==> src/rtl/universal_shift_register_seq.sv <==
`default_nettype none
// +----------------------------------------------------------------------------+
// | Module      : universal_shift_register_seq                                 |
// | Description : Parametrised universal shift register with hold, shift,      |
// |               rotate, arithmetic shift, load and clear. Multi-step shifts  |
// |               run under a start/busy/done handshake with clock enable.     |
// |               Optional macro USR_BARREL_EN: shift modes finish on the      |
// |               accept edge through a barrel shifter instead of the          |
// |               one-bit-per-cycle SHIFT state.                               |
// | Revision    : 1.0 - initial release                                        |
// +----------------------------------------------------------------------------+
module universal_shift_register_seq #(
   parameter int               WIDTH     = 8,
   parameter logic [WIDTH-1:0] RESET_VAL = '0,
   localparam int              AW        = $clog2(WIDTH)
) (
   input  logic             clk,
   input  logic             reset,
   input  logic             en,
   input  logic             start,
   input  logic [2:0]       mode,
   input  logic [AW-1:0]    amt,
   input  logic [WIDTH-1:0] data,
   input  logic             sin,
   output logic [WIDTH-1:0] out,
   output logic             sout,
   output logic             busy,
   output logic             done
);

   localparam logic [2:0] c_MODE_HOLD  = 3'b000;
   localparam logic [2:0] c_MODE_SRL   = 3'b001;
   localparam logic [2:0] c_MODE_SLL   = 3'b010;
   localparam logic [2:0] c_MODE_LOAD  = 3'b011;
   localparam logic [2:0] c_MODE_ROR   = 3'b100;
   localparam logic [2:0] c_MODE_ROL   = 3'b101;
   localparam logic [2:0] c_MODE_SRA   = 3'b110;
   localparam logic [2:0] c_MODE_CLEAR = 3'b111;

   typedef enum logic [0:0] {
      S_IDLE  = 1'b0,
      S_SHIFT = 1'b1
   } state_t;

   state_t           r_state, w_state_nxt;
   logic [WIDTH-1:0] r_out,   w_out_nxt;
   logic             r_sout,  w_sout_nxt;
   logic             r_busy,  w_busy_nxt;
   logic             r_done,  w_done_nxt;
   logic [AW-1:0]    r_count, w_count_nxt;
   logic [2:0]       r_mode,  w_mode_nxt;

   logic             w_is_shift;

   // Classify the requested mode: shift/rotate modes need the distance machinery.
   always_comb begin
      w_is_shift = 1'b0;
      case (mode)
         c_MODE_SRL, c_MODE_SLL, c_MODE_ROR, c_MODE_ROL, c_MODE_SRA: w_is_shift = 1'b1;
         default:                                                    w_is_shift = 1'b0;
      endcase
   end

`ifdef USR_BARREL_EN
   logic [2*WIDTH-1:0] w_cat;
   logic [WIDTH-1:0]   w_bar_out;
   logic               w_bar_sout;
   logic [AW-1:0]      w_ridx;
   logic [AW-1:0]      w_lidx;

   // Full-distance shift in one step: the last exiting bit is out[amt-1] for
   // right-going ops and out[WIDTH-amt] for left-going ops.
   always_comb begin
      w_cat      = '0;
      w_bar_out  = r_out;
      w_ridx     = amt - AW'(1);
      w_lidx     = AW'(WIDTH) - amt;
      w_bar_sout = r_sout;
      case (mode)
         c_MODE_SRL: begin
            w_cat      = {{WIDTH{sin}}, r_out} >> amt;
            w_bar_out  = w_cat[WIDTH-1:0];
            w_bar_sout = r_out[w_ridx];
         end
         c_MODE_SLL: begin
            w_cat      = {r_out, {WIDTH{sin}}} << amt;
            w_bar_out  = w_cat[2*WIDTH-1:WIDTH];
            w_bar_sout = r_out[w_lidx];
         end
         c_MODE_ROR: begin
            w_cat      = {r_out, r_out} >> amt;
            w_bar_out  = w_cat[WIDTH-1:0];
            w_bar_sout = r_out[w_ridx];
         end
         c_MODE_ROL: begin
            w_cat      = {r_out, r_out} << amt;
            w_bar_out  = w_cat[2*WIDTH-1:WIDTH];
            w_bar_sout = r_out[w_lidx];
         end
         c_MODE_SRA: begin
            w_cat      = {{WIDTH{r_out[WIDTH-1]}}, r_out} >> amt;
            w_bar_out  = w_cat[WIDTH-1:0];
            w_bar_sout = r_out[w_ridx];
         end
         default: begin
            w_cat      = '0;
            w_bar_out  = r_out;
            w_bar_sout = r_sout;
         end
      endcase
   end
`else
   logic [WIDTH-1:0] w_step_out;
   logic             w_step_sout;

   // Single-position move of the latched operation; sin is taken live each edge.
   always_comb begin
      w_step_out  = r_out;
      w_step_sout = r_sout;
      case (r_mode)
         c_MODE_SRL: begin
            w_step_out  = {sin, r_out[WIDTH-1:1]};
            w_step_sout = r_out[0];
         end
         c_MODE_SLL: begin
            w_step_out  = {r_out[WIDTH-2:0], sin};
            w_step_sout = r_out[WIDTH-1];
         end
         c_MODE_ROR: begin
            w_step_out  = {r_out[0], r_out[WIDTH-1:1]};
            w_step_sout = r_out[0];
         end
         c_MODE_ROL: begin
            w_step_out  = {r_out[WIDTH-2:0], r_out[WIDTH-1]};
            w_step_sout = r_out[WIDTH-1];
         end
         c_MODE_SRA: begin
            w_step_out  = {r_out[WIDTH-1], r_out[WIDTH-1:1]};
            w_step_sout = r_out[0];
         end
         default: begin
            w_step_out  = r_out;
            w_step_sout = r_sout;
         end
      endcase
   end
`endif

   // Next-state and datapath update; nothing advances without en, and done
   // defaults low so it always falls on the edge after it was raised.
   always_comb begin
      w_state_nxt = r_state;
      w_out_nxt   = r_out;
      w_sout_nxt  = r_sout;
      w_busy_nxt  = r_busy;
      w_done_nxt  = 1'b0;
      w_count_nxt = r_count;
      w_mode_nxt  = r_mode;
      if (en) begin
         case (r_state)
            S_IDLE: begin
               if (start) begin
                  w_mode_nxt = mode;
                  if (w_is_shift && (amt != '0)) begin
`ifdef USR_BARREL_EN
                     w_out_nxt  = w_bar_out;
                     w_sout_nxt = w_bar_sout;
                     w_done_nxt = 1'b1;
`else
                     w_count_nxt = amt;
                     w_busy_nxt  = 1'b1;
                     w_state_nxt = S_SHIFT;
`endif
                  end else begin
                     case (mode)
                        c_MODE_LOAD:  w_out_nxt = data;
                        c_MODE_CLEAR: w_out_nxt = '0;
                        default:      w_out_nxt = r_out;
                     endcase
                     w_done_nxt = 1'b1;
                  end
               end
            end
            S_SHIFT: begin
`ifndef USR_BARREL_EN
               w_out_nxt   = w_step_out;
               w_sout_nxt  = w_step_sout;
`endif
               w_count_nxt = r_count - AW'(1);
               if (r_count == AW'(1)) begin
                  w_busy_nxt  = 1'b0;
                  w_done_nxt  = 1'b1;
                  w_state_nxt = S_IDLE;
               end
            end
            default: begin
               w_state_nxt = S_IDLE;
               w_busy_nxt  = 1'b0;
            end
         endcase
      end
   end

   // State register with asynchronous active-low reset that abandons any operation.
   always_ff @(posedge clk or negedge reset) begin
      if (!reset) begin
         r_state <= S_IDLE;
         r_out   <= RESET_VAL;
         r_sout  <= 1'b0;
         r_busy  <= 1'b0;
         r_done  <= 1'b0;
         r_count <= '0;
         r_mode  <= c_MODE_HOLD;
      end else begin
         r_state <= w_state_nxt;
         r_out   <= w_out_nxt;
         r_sout  <= w_sout_nxt;
         r_busy  <= w_busy_nxt;
         r_done  <= w_done_nxt;
         r_count <= w_count_nxt;
         r_mode  <= w_mode_nxt;
      end
   end

   assign out  = r_out;
   assign sout = r_sout;
   assign busy = r_busy;
   assign done = r_done;

endmodule
`default_nettype wire

==> config.mk <==
export PLATFORM = ihp-sg13g2
export DESIGN_NAME = universal_shift_register_seq
export DESIGN_NICKNAME = d
export VERILOG_FILES = /design/src/rtl/universal_shift_register_seq.sv
export SDC_FILE = /design/constraint.sdc
export NUM_CORES = 1
export LEC_CHECK = 0
export ABC_AREA = 1
export BUFFER_PORTS_ARGS = -buffer_cell sg13g2_buf_2
export CAP_MARGIN = 20
export CELL_PAD_IN_SITES_DETAIL_PLACEMENT = 0
export CELL_PAD_IN_SITES_GLOBAL_PLACEMENT = 1
export CORE_MARGIN = 25
export CORE_UTILIZATION = 44
export DETAILED_ROUTE_END_ITERATION = 7
export GPL_TIMING_DRIVEN = 0
export MAX_ROUTING_LAYER = Metal4
export PLACE_DENSITY_LB_ADDON = 0.1
export REMOVE_ABC_BUFFERS = 1
export SLEW_MARGIN = 20
export SYNTH_ARGS = -nofsm -noshare
export SYNTH_HDL_FRONTEND = slang
export SYNTH_SLANG_ARGS = --single-unit
==> constraint.sdc <==
create_clock -name clk -period 2.5 [get_ports clk]
set_input_delay 0 -clock clk [delete_from_list [all_inputs] [get_ports clk]]
set_output_delay 0 -clock clk [all_outputs]
set_load 0.01 [all_outputs]
==> metrics.cfg, run 1 <==
[status]
status=complete, no violations

[clock_tree]
clockBufferDepth=2
path_clk_slew_ps=40
cts_buffers=5
htreeDepth=2
cts_tree=built
cts_resized=0
clock_sinks=18
cts_root_buf=buf_4
cts_setup_buffers=0
clk_latency_ps=190
postCtsHoldBufs=1

[synthesis]
synth_compound_area_share_pct=12.9
synth_comb_area_leader=simple AND/OR/NAND/NOR gates
syn_area_per_cell_um2=12.7
synth.distinct_cells=20
mappedNetlistArea_mm2=0.00219
yosysWarningCount=1
ys_seq_area_share_pct=40.3
ys_ff_latch=18
synth-simple-area-share_pct=37.4
muxShareOfSynthArea_pct=0
synthXorXnorAreaFrac_pct=0.664
synth_cells=172

[pwr]
vdd_drop_max_mv=4.14
leakage_nw=147
power_mw=1.36
power.density_mw_per_mm2=534

[timing]
final_max_slew_viol_count=0
relSlewSlack_pct=83.4
fanout_violations=0
hold_viol=0
skew_ps=3.63
period_needed_ps=1200
fin_tns_setup_ps=0
tightest_slew_ps=416
setup_viol=0
final.period_utilization_pct=47.8
grt_setup_unrepaired=no
worst_slack_ps=1300
max_freq_mhz=836

[floorplan]
nWellTaps=0
start_util_pct=46.2
io_pins=30
fp-row-count=18
die_w_um=120
dieArea_mm2=0.0145
core_area_mm2=0.00474
die_h_um=120

[worst_setup_path]
worst-path-max-fanout=8
crit_required_ps=2570
start_kind=register
critical_path_class=reg -> reg
crit_path_end_kind=register
arrival_ps=1270

[place]
post-place-ws_ps=1300
gp_congestion=0.611
dp.cells=204
post_dp_cell_area_mm2=0.00244
place_hpwl_mm=3.65
io_buffers=29

[finish]
drive_gt1_share_pct=24.5
syn_to_final_growth_pct=16.2
multi_input_area_mm2=0.00112
antennaDiodeCount=0
design_area_mm2=0.00254
final_cells=212
nNetsFinal=231
seqCellArea_um2=882
fill_cells=293

[global_route]
grt_overflow=0
grt_pass1_wl_mm=7.18
antenna_found_initial=0
grt_use_total_pct=6.38
grt_pass1_vias=1172
grt_max_degree=9

[detailed_routing]
drt_wl_total_mm=4.54
routed_via_density=5.48
postRouteAntennaNets=0
wire_per_inst_um=21.4
vias=1162
drc_errors=0
first_iter_violations=52
drt-pass1-iter-count=4

[run]
maxCapViolCount=0

[worst_hold_path]
hold_path_class=in -> async

==> cell usage after synthesis (all sizes together) <==
master,instances,area share [%]
o21ai,9,3.7
nor2b,9,3.7
nand3,17,7.1
xnor2,1,0.66
nand2b,5,2.1
a21oi,18,9.2
buf,4,2.7
nor3,3,1.2
nor2,28,9.5
nand2,38,13
inv,21,5.9
dfrbpq,18,40
nand3b,1,0.58
==> cell families after synthesis <==
| logic type | Yosys count |
|---|---|
| buffers and inverters | 25 |
| flip-flops | 18 |
| AO/OA/AOI/OAI | 27 |
| XOR/XNOR | 1 |
| AND/OR/NAND/NOR | 101 |
==> where the power goes <==
part           switching (mW)  internal, mW
Clock                  0.0705        0.0759
Sequential             0.0708         0.578
Combinational           0.336         0.225
==> metal layers <==
layer | share of wire, % | global-route usage, % | routed length [um]
Metal3 | 45 | 6.94 | 2020
Metal4 | 1.6 | 0 | 72
Metal5 | 0 | - | 0
Metal2 | 54 | 12.0 | 2440
==> cell usage in the layout (no fill, tap or decap), drive strengths merged <==
cell / n
nand3b: 1
o21ai: 9
nor2: 28
dfrbpq: 18
nor3: 3
a21oi: 18
inv: 23
xnor2: 1
dlygate4sd3: 1
nand2b: 5
nand3: 17
buf: 41
nor2b: 9
nand2: 38
==> path summary, 6_finish.rpt <==
check / from / endpoint / slack [ps] / depth (start not counted)
min: reset / out[6] / 9 / 1
max: r_state / out[5] / 1300 / 10
min in group clk: mode[1] / r_mode[1] / 10 / 3
max in group asynchronous: reset / r_count[0] / 1910 / 3
max reg2reg: r_state / out[5] / 1300 / 10
min reg2reg: busy / busy / 290 / 2
==> sequential cells by signal (all words and copies together), names as in the netlist <==
name     flops
r_mode       3
r_count      3
done         1
busy         1
sout         1
out          8
r_state      1
==> layout make-up <==
class / instances / share of cell area [%]
clock buffer: 5 / 2.86
clock inverter: 2 / 0.429
inverter: 21 / 5.07
multi-input combinational: 129 / 43.9
sequential: 18 / 34.7
timing repair buffer: 37 / 13.0
==> through the flow <==
step	utilization (%)	hold slack [ps]
floorplan	-	97.0
global placement	50.5	201
detailed placement	51.5	201
CTS	53.6	5.55
global route	53.6	1.34
finish	53.6	8.54
==> critical path, cell delays in order, from the launching register on <==
cell      delay, ps
dfrbpq_1        170
buf_1           120
buf_1           200
nand2_2         120
inv_2            50
a21oi_2          40
inv_2            40
nand2_2         140
inv_4            80
nor2_1           50
a21oi_2          50
Power figures use the tool's default switching activity.
==> run 2, diff against run 1 <==
Settings changed: ABC_AREA 1 to 0, CORE_UTILIZATION 44 to 38.
Clock period 2.5 ns to 1 ns, I/O delays scaled along.
==> metrics.cfg, run 2 <==
[status]
status=complete, but fails checks
violations=setup timing

[floorplan]
die_h_um=125
io_pins=30
core_area_mm2=0.00538
die_w_um=125
fp-row-count=19
start_util_pct=40.1
dieArea_mm2=0.0157
nWellTaps=0

[pwr]
power.density_mw_per_mm2=1420
leakage_nw=177
vdd_drop_max_mv=17.9

[finish]
largest_register_ffs=8
syn_to_final_growth_pct=27.8
nNetsFinal=217
utilization_pct=51.2
drive_gt1_share_pct=30.3
final_common_cell=buf_2
antennaDiodeCount=0
final_cell_mix=35 x buf_2, 25 x o21ai_1, 15 x dfrbpq_1

[worst_setup_path]
cp_slowest_cell=dfrbpq_2
arrival_ps=1190
worst-path-max-fanout=5
crit_required_ps=1070
crit_top_cell=buf_8
critical_path_class=reg -> reg
start_kind=register
cp_cell_sequence=buf_8 > or2_2 > o21ai_1 > a21o_2 > buf_8 > mux2_1 > a21o_1
crit_path_end_kind=register
slowest_delay_ps=190

[timing]
relSlewSlack_pct=89.5
tightest_slew_ps=263
fanout_violations=0
final_max_slew_viol_count=0
worst_slack_ps=-114
setup_viol=7
grt_setup_unrepaired=yes
hold_viol=0
skew_ps=1.69
period_needed_ps=1110
max_freq_mhz=898
final.period_utilization_pct=111

[clock_tree]
cts_root_buf=buf_4
cts_tree=built
path_clk_slew_ps=40
clockBufferDepth=2
clk_latency_ps=190
cts_buffers=5
htreeDepth=2
clock_sinks=18

[detailed_routing]
routed_via_density=5.95
drt-pass1-iter-count=4
drt_wl_total_mm=5.14
drc_errors=0
postRouteAntennaNets=0
vias=1179
first_iter_violations=95
wire_per_inst_um=26.0
wl_metal3_mm=2.35
top_layer=Metal4
wl_metal4_um=175
wl_metal2_mm=2.62

[global_route]
grt_overflow=0
grt_use_total_pct=6.38
antenna_found_initial=0
grt_pass1_vias=1213
grt_pass1_wl_mm=7.86
grt_max_degree=9

[synthesis]
ys_seq_area_share_pct=40.9
synth.top_cell.area_share_pct=40.9
synth_cells=145
mappedNetlistArea_mm2=0.00216
synthTopCellsByCount=25 x o21ai_1, 18 x dfrbpq_1, 13 x nand2_1
yosysWarningCount=1
syn_area_per_cell_um2=14.9
synth_largest_area_cell=dfrbpq_1
ys_ff_latch=18
synth.area.top_cells=dfrbpq_1 41%, o21ai_1 11%, mux2_1 10%
ys.flop_type=dfrbpq_1
yosysMostFrequentCell=o21ai_1
synth.distinct_cells=24

[place]
place_hpwl_mm=3.92
post-place-ws_ps=-479
gp_congestion=0.626
io_buffers=29

[worst_hold_path]
hold_path_class=in -> reg

[run]
maxCapViolCount=0

run 2: cell types whose count changed after synthesis, sizes merged, moves of 7 or more:
cell / delta
mux2: +12
nor2b: -8
nand2: -25
and2: +9
nand3: -13
inv: -12
a22oi: +7
a21oi: -8
nor2: -18
o21ai: +16
run 2: area by class of cell:
| class | count | area [um^2] |
|---|---|---|
| clock inverters | 2 | 10.9 |
| inverters | 9 | 56.2 |
| fillers | 335 | 2620 |
| multi-input cells | 111 | 1150 |
| flip-flops and latches | 18 | 887 |
| repair buffers | 53 | 581 |
| clock buffers | 5 | 72.6 |
run 2: worst paths after layout:
kind	from	to	slack, ps	depth (start not counted)
max	r_mode[0]	out[1]	-110	7
min	data[5]	out[5]	10	3
max reg2reg	r_mode[0]	out[1]	-110	7
min reg2reg	busy	busy	300	2
max in group asynchronous	reset	r_count[2]	150	4
min in group asynchronous	reset	sout	370	2
run 2: kinds of logic (layout without fill, tap and decap cells):
kind of cell	Yosys count	after routing	synth area share, %
AND/OR/NAND/NOR	49	49	19.0
flip-flops	18	18	40.9
buffers and inverters	16	69	6.73
AO/OA/AOI/OAI	49	49	22.6
multiplexers	12	12	10.1
XOR/XNOR	1	1	0.673
run 2: timing repair:
item / 4_1_cts / 5_1_grt
setup buffers: 8 / 3
hold buffers: 3 / 1
hold endpoints to repair: 5 / 1
resized for setup: 18 / 12
setup endpoints to repair: 13 / 20
pin swaps: 4 / 5
run 2: critical path, delay by kind of cell, from the launching register on:
| family | cells | cell delay [ps] |
|---|---|---|
| and+or+nand+nor | 1 | 140 |
| DFF | 1 | 190 |
| muxes | 1 | 160 |
| AOI/OAI and AO/OA | 3 | 350 |
| buffers and inverters | 2 | 160 |
run 2: metrics by stage:
stage                     area, um^2  setup TNS (ps)  cells  hold WS, ps  total power [mW]
after global placement          2320           -3130    167          177              3.11
after CTS                       2670            -670    194         2.65              3.85
after global routing            2760           -1080    198         17.7              4.22
after floorplan                 2060            -521    138         95.6              2.68
after detailed placement        2390           -3000    176          181              3.23
final                           2760            -608    198         12.7              3.93
run 2: power by group:
part | internal [mW] | switching [mW] | total (mW)
Combinational | 0.994 | 0.893 | 1.89
Clock | 0.189 | 0.165 | 0.354
Sequential | 1.45 | 0.230 | 1.68
Total | 2.64 | 1.29 | 3.93
run 2: routing by layer:
| metal | track usage [%] | up-vias |
|---|---|---|
| Metal1 | - | 637 |
| Metal2 | 11.1 | 510 |
| Metal4 | 0 | 0 |
| Metal3 | 7.60 | 32 |
| Metal5 | - | - |
==> run 3, diff against run 2 <==
Settings changed: PLACE_DENSITY set to 0.86, PLACE_DENSITY_LB_ADDON 0.1 to not set.
==> metrics.cfg, run 3 (synthesis gave the netlist of run 2 again) <==
[worst_setup_path]
start_kind=register
slowest_delay_ps=200
crit_path_end_kind=register
reg2reg_slack_ps=-40
crit_top_cell=buf_8
crit_required_ps=1070
cp_slowest_cell=dfrbpq_2
r2r_cells=6
worst-path-max-fanout=5
arrival_ps=1110
cp_cell_sequence=buf_8 > a22oi_1 > a21o_2 > buf_8 > nor2_2 > mux2_1
critical_path_class=reg -> reg

[clock_tree]
htreeDepth=2
cts_root_buf=buf_4
path_clk_slew_ps=40
clk_latency_ps=190
cts_tree=built
clock_sinks=18
cts_buffers=5
clockBufferDepth=2

[timing]
grt_setup_unrepaired=yes
setup_viol=5
skew_ps=4.91
fanout_violations=0
worst_slack_ps=-39.7
final.period_utilization_pct=104
relSlewSlack_pct=89.7
max_freq_mhz=962
hold_viol=0
period_needed_ps=1040
final_max_slew_viol_count=0
tightest_slew_ps=259

[finish]
seqCellArea_um2=889
multi_input_area_mm2=0.00114
utilization_pct=50.8
antennaDiodeCount=0
nNetsFinal=217
largest_register_ffs=8
final_cell_mix=32 x buf_2, 25 x o21ai_1, 14 x dfrbpq_1
syn_to_final_growth_pct=26.7
design_area_mm2=0.00273
final_cells=198
final_common_cell=buf_2
fill_cells=332
drive_gt1_share_pct=28.3

[place]
io_buffers=29
place_hpwl_mm=3.84
dp.cells=176
post_dp_cell_area_mm2=0.00239
gp_congestion=0.665
post-place-ws_ps=-432

[detailed_routing]
drc_errors=0
routed_via_density=6.15
drt_wl_total_mm=5.10
vias=1218
wl_metal4_um=179
first_iter_violations=84
wire_per_inst_um=25.8
wl_metal2_mm=2.52
wl_metal3_mm=2.41
drt-pass1-iter-count=4
postRouteAntennaNets=0

[pwr]
leakage_nw=180
power.switching_mw=1.31
power_mw=3.96
p_clk_share_pct=8.9
vdd_drop_max_mv=13.7
internal-power_mw=2.65
power.density_mw_per_mm2=1450
combPwrFrac_pct=48.6
seqPwrFrac_pct=42.6
swShare_pct=33.0

[run]
maxCapViolCount=0

[global_route]
antenna_found_initial=0
grt_pass1_vias=1246
metal2_usage_pct=11.2
grt_max_degree=9
grt_overflow=0
grt_use_total_pct=6.47
metal3_usage_pct=7.69
use_metal4_pct=0.148
grt-busiest-layer=Metal2
grt_pass1_wl_mm=8.18

[floorplan]
die_h_um=125
dieArea_mm2=0.0157
io_pins=30
nWellTaps=0
fp-row-count=19
die_w_um=125
core_area_mm2=0.00538
start_util_pct=40.1

[status]
status=complete, but fails checks
violations=setup timing

[worst_hold_path]
hold_depth=3
hold_path_class=in -> reg

## run 3: layout make-up
type | instances | area share [%]
inverters | 9 | 1.93
repair buffers | 53 | 20.7
clock buffers | 5 | 2.66
multi-input cells | 111 | 41.8
clock inverters | 2 | 0.398
flip-flops and latches | 18 | 32.5
## run 3: power by group through the flow
stage / logic, mW / clock network (mW) / registers, mW
2_1_floorplan: 0.955 / 0 / 1.72
3_3_place_gp: 1.31 / 0 / 1.77
3_5_place_dp: 1.53 / 0 / 1.69
4_1_cts: 1.83 / 0.358 / 1.68
5_1_grt: 2.13 / 0.402 / 1.73
6_report: 1.92 / 0.352 / 1.69
## run 3: final timing paths
path,startpoint,end
min in group asynchronous,reset,sout
worst min-delay path,amt[1],r_count[1]
worst max register to register,r_state,sout
worst max-delay path,r_state,sout
max in group asynchronous,reset,r_count[1]
worst min register to register,busy,busy
## run 3: metal layers
metal / share of wire [%] / vias up
Metal4: 3.5 / 0
Metal3: 47 / 34
Metal1: - / 635
Metal5: 0 / -
Metal2: 49 / 549
## run 3: metrics by stage
step                      hold slack, ps  setup TNS [ps]
after floorplan                     95.6            -521
after global placement               177           -2360
after detailed placement             178           -2590
after CTS                          0.388            -117
after global routing                5.67            -524
final                               7.51            -176
## run 3: worst max-delay path, delay by kind of cell, from the launching register on
| family | cells | cell delay (ps) |
|---|---|---|
| muxes | 1 | 180 |
| AOI/OAI and AO/OA | 2 | 270 |
| and+or+nand+nor | 1 | 110 |
| buffers and inverters | 2 | 160 |
| DFF | 1 | 200 |
## run 3: what timing repair did
action,4_1_cts,5_1_grt
gates cloned,0,0
hold buffers,2,0
endpoints found under the hold margin,2,0
pin swaps,6,6
setup buffers,13,0
gates resized for setup,21,9
endpoints found under the setup margin,10,13
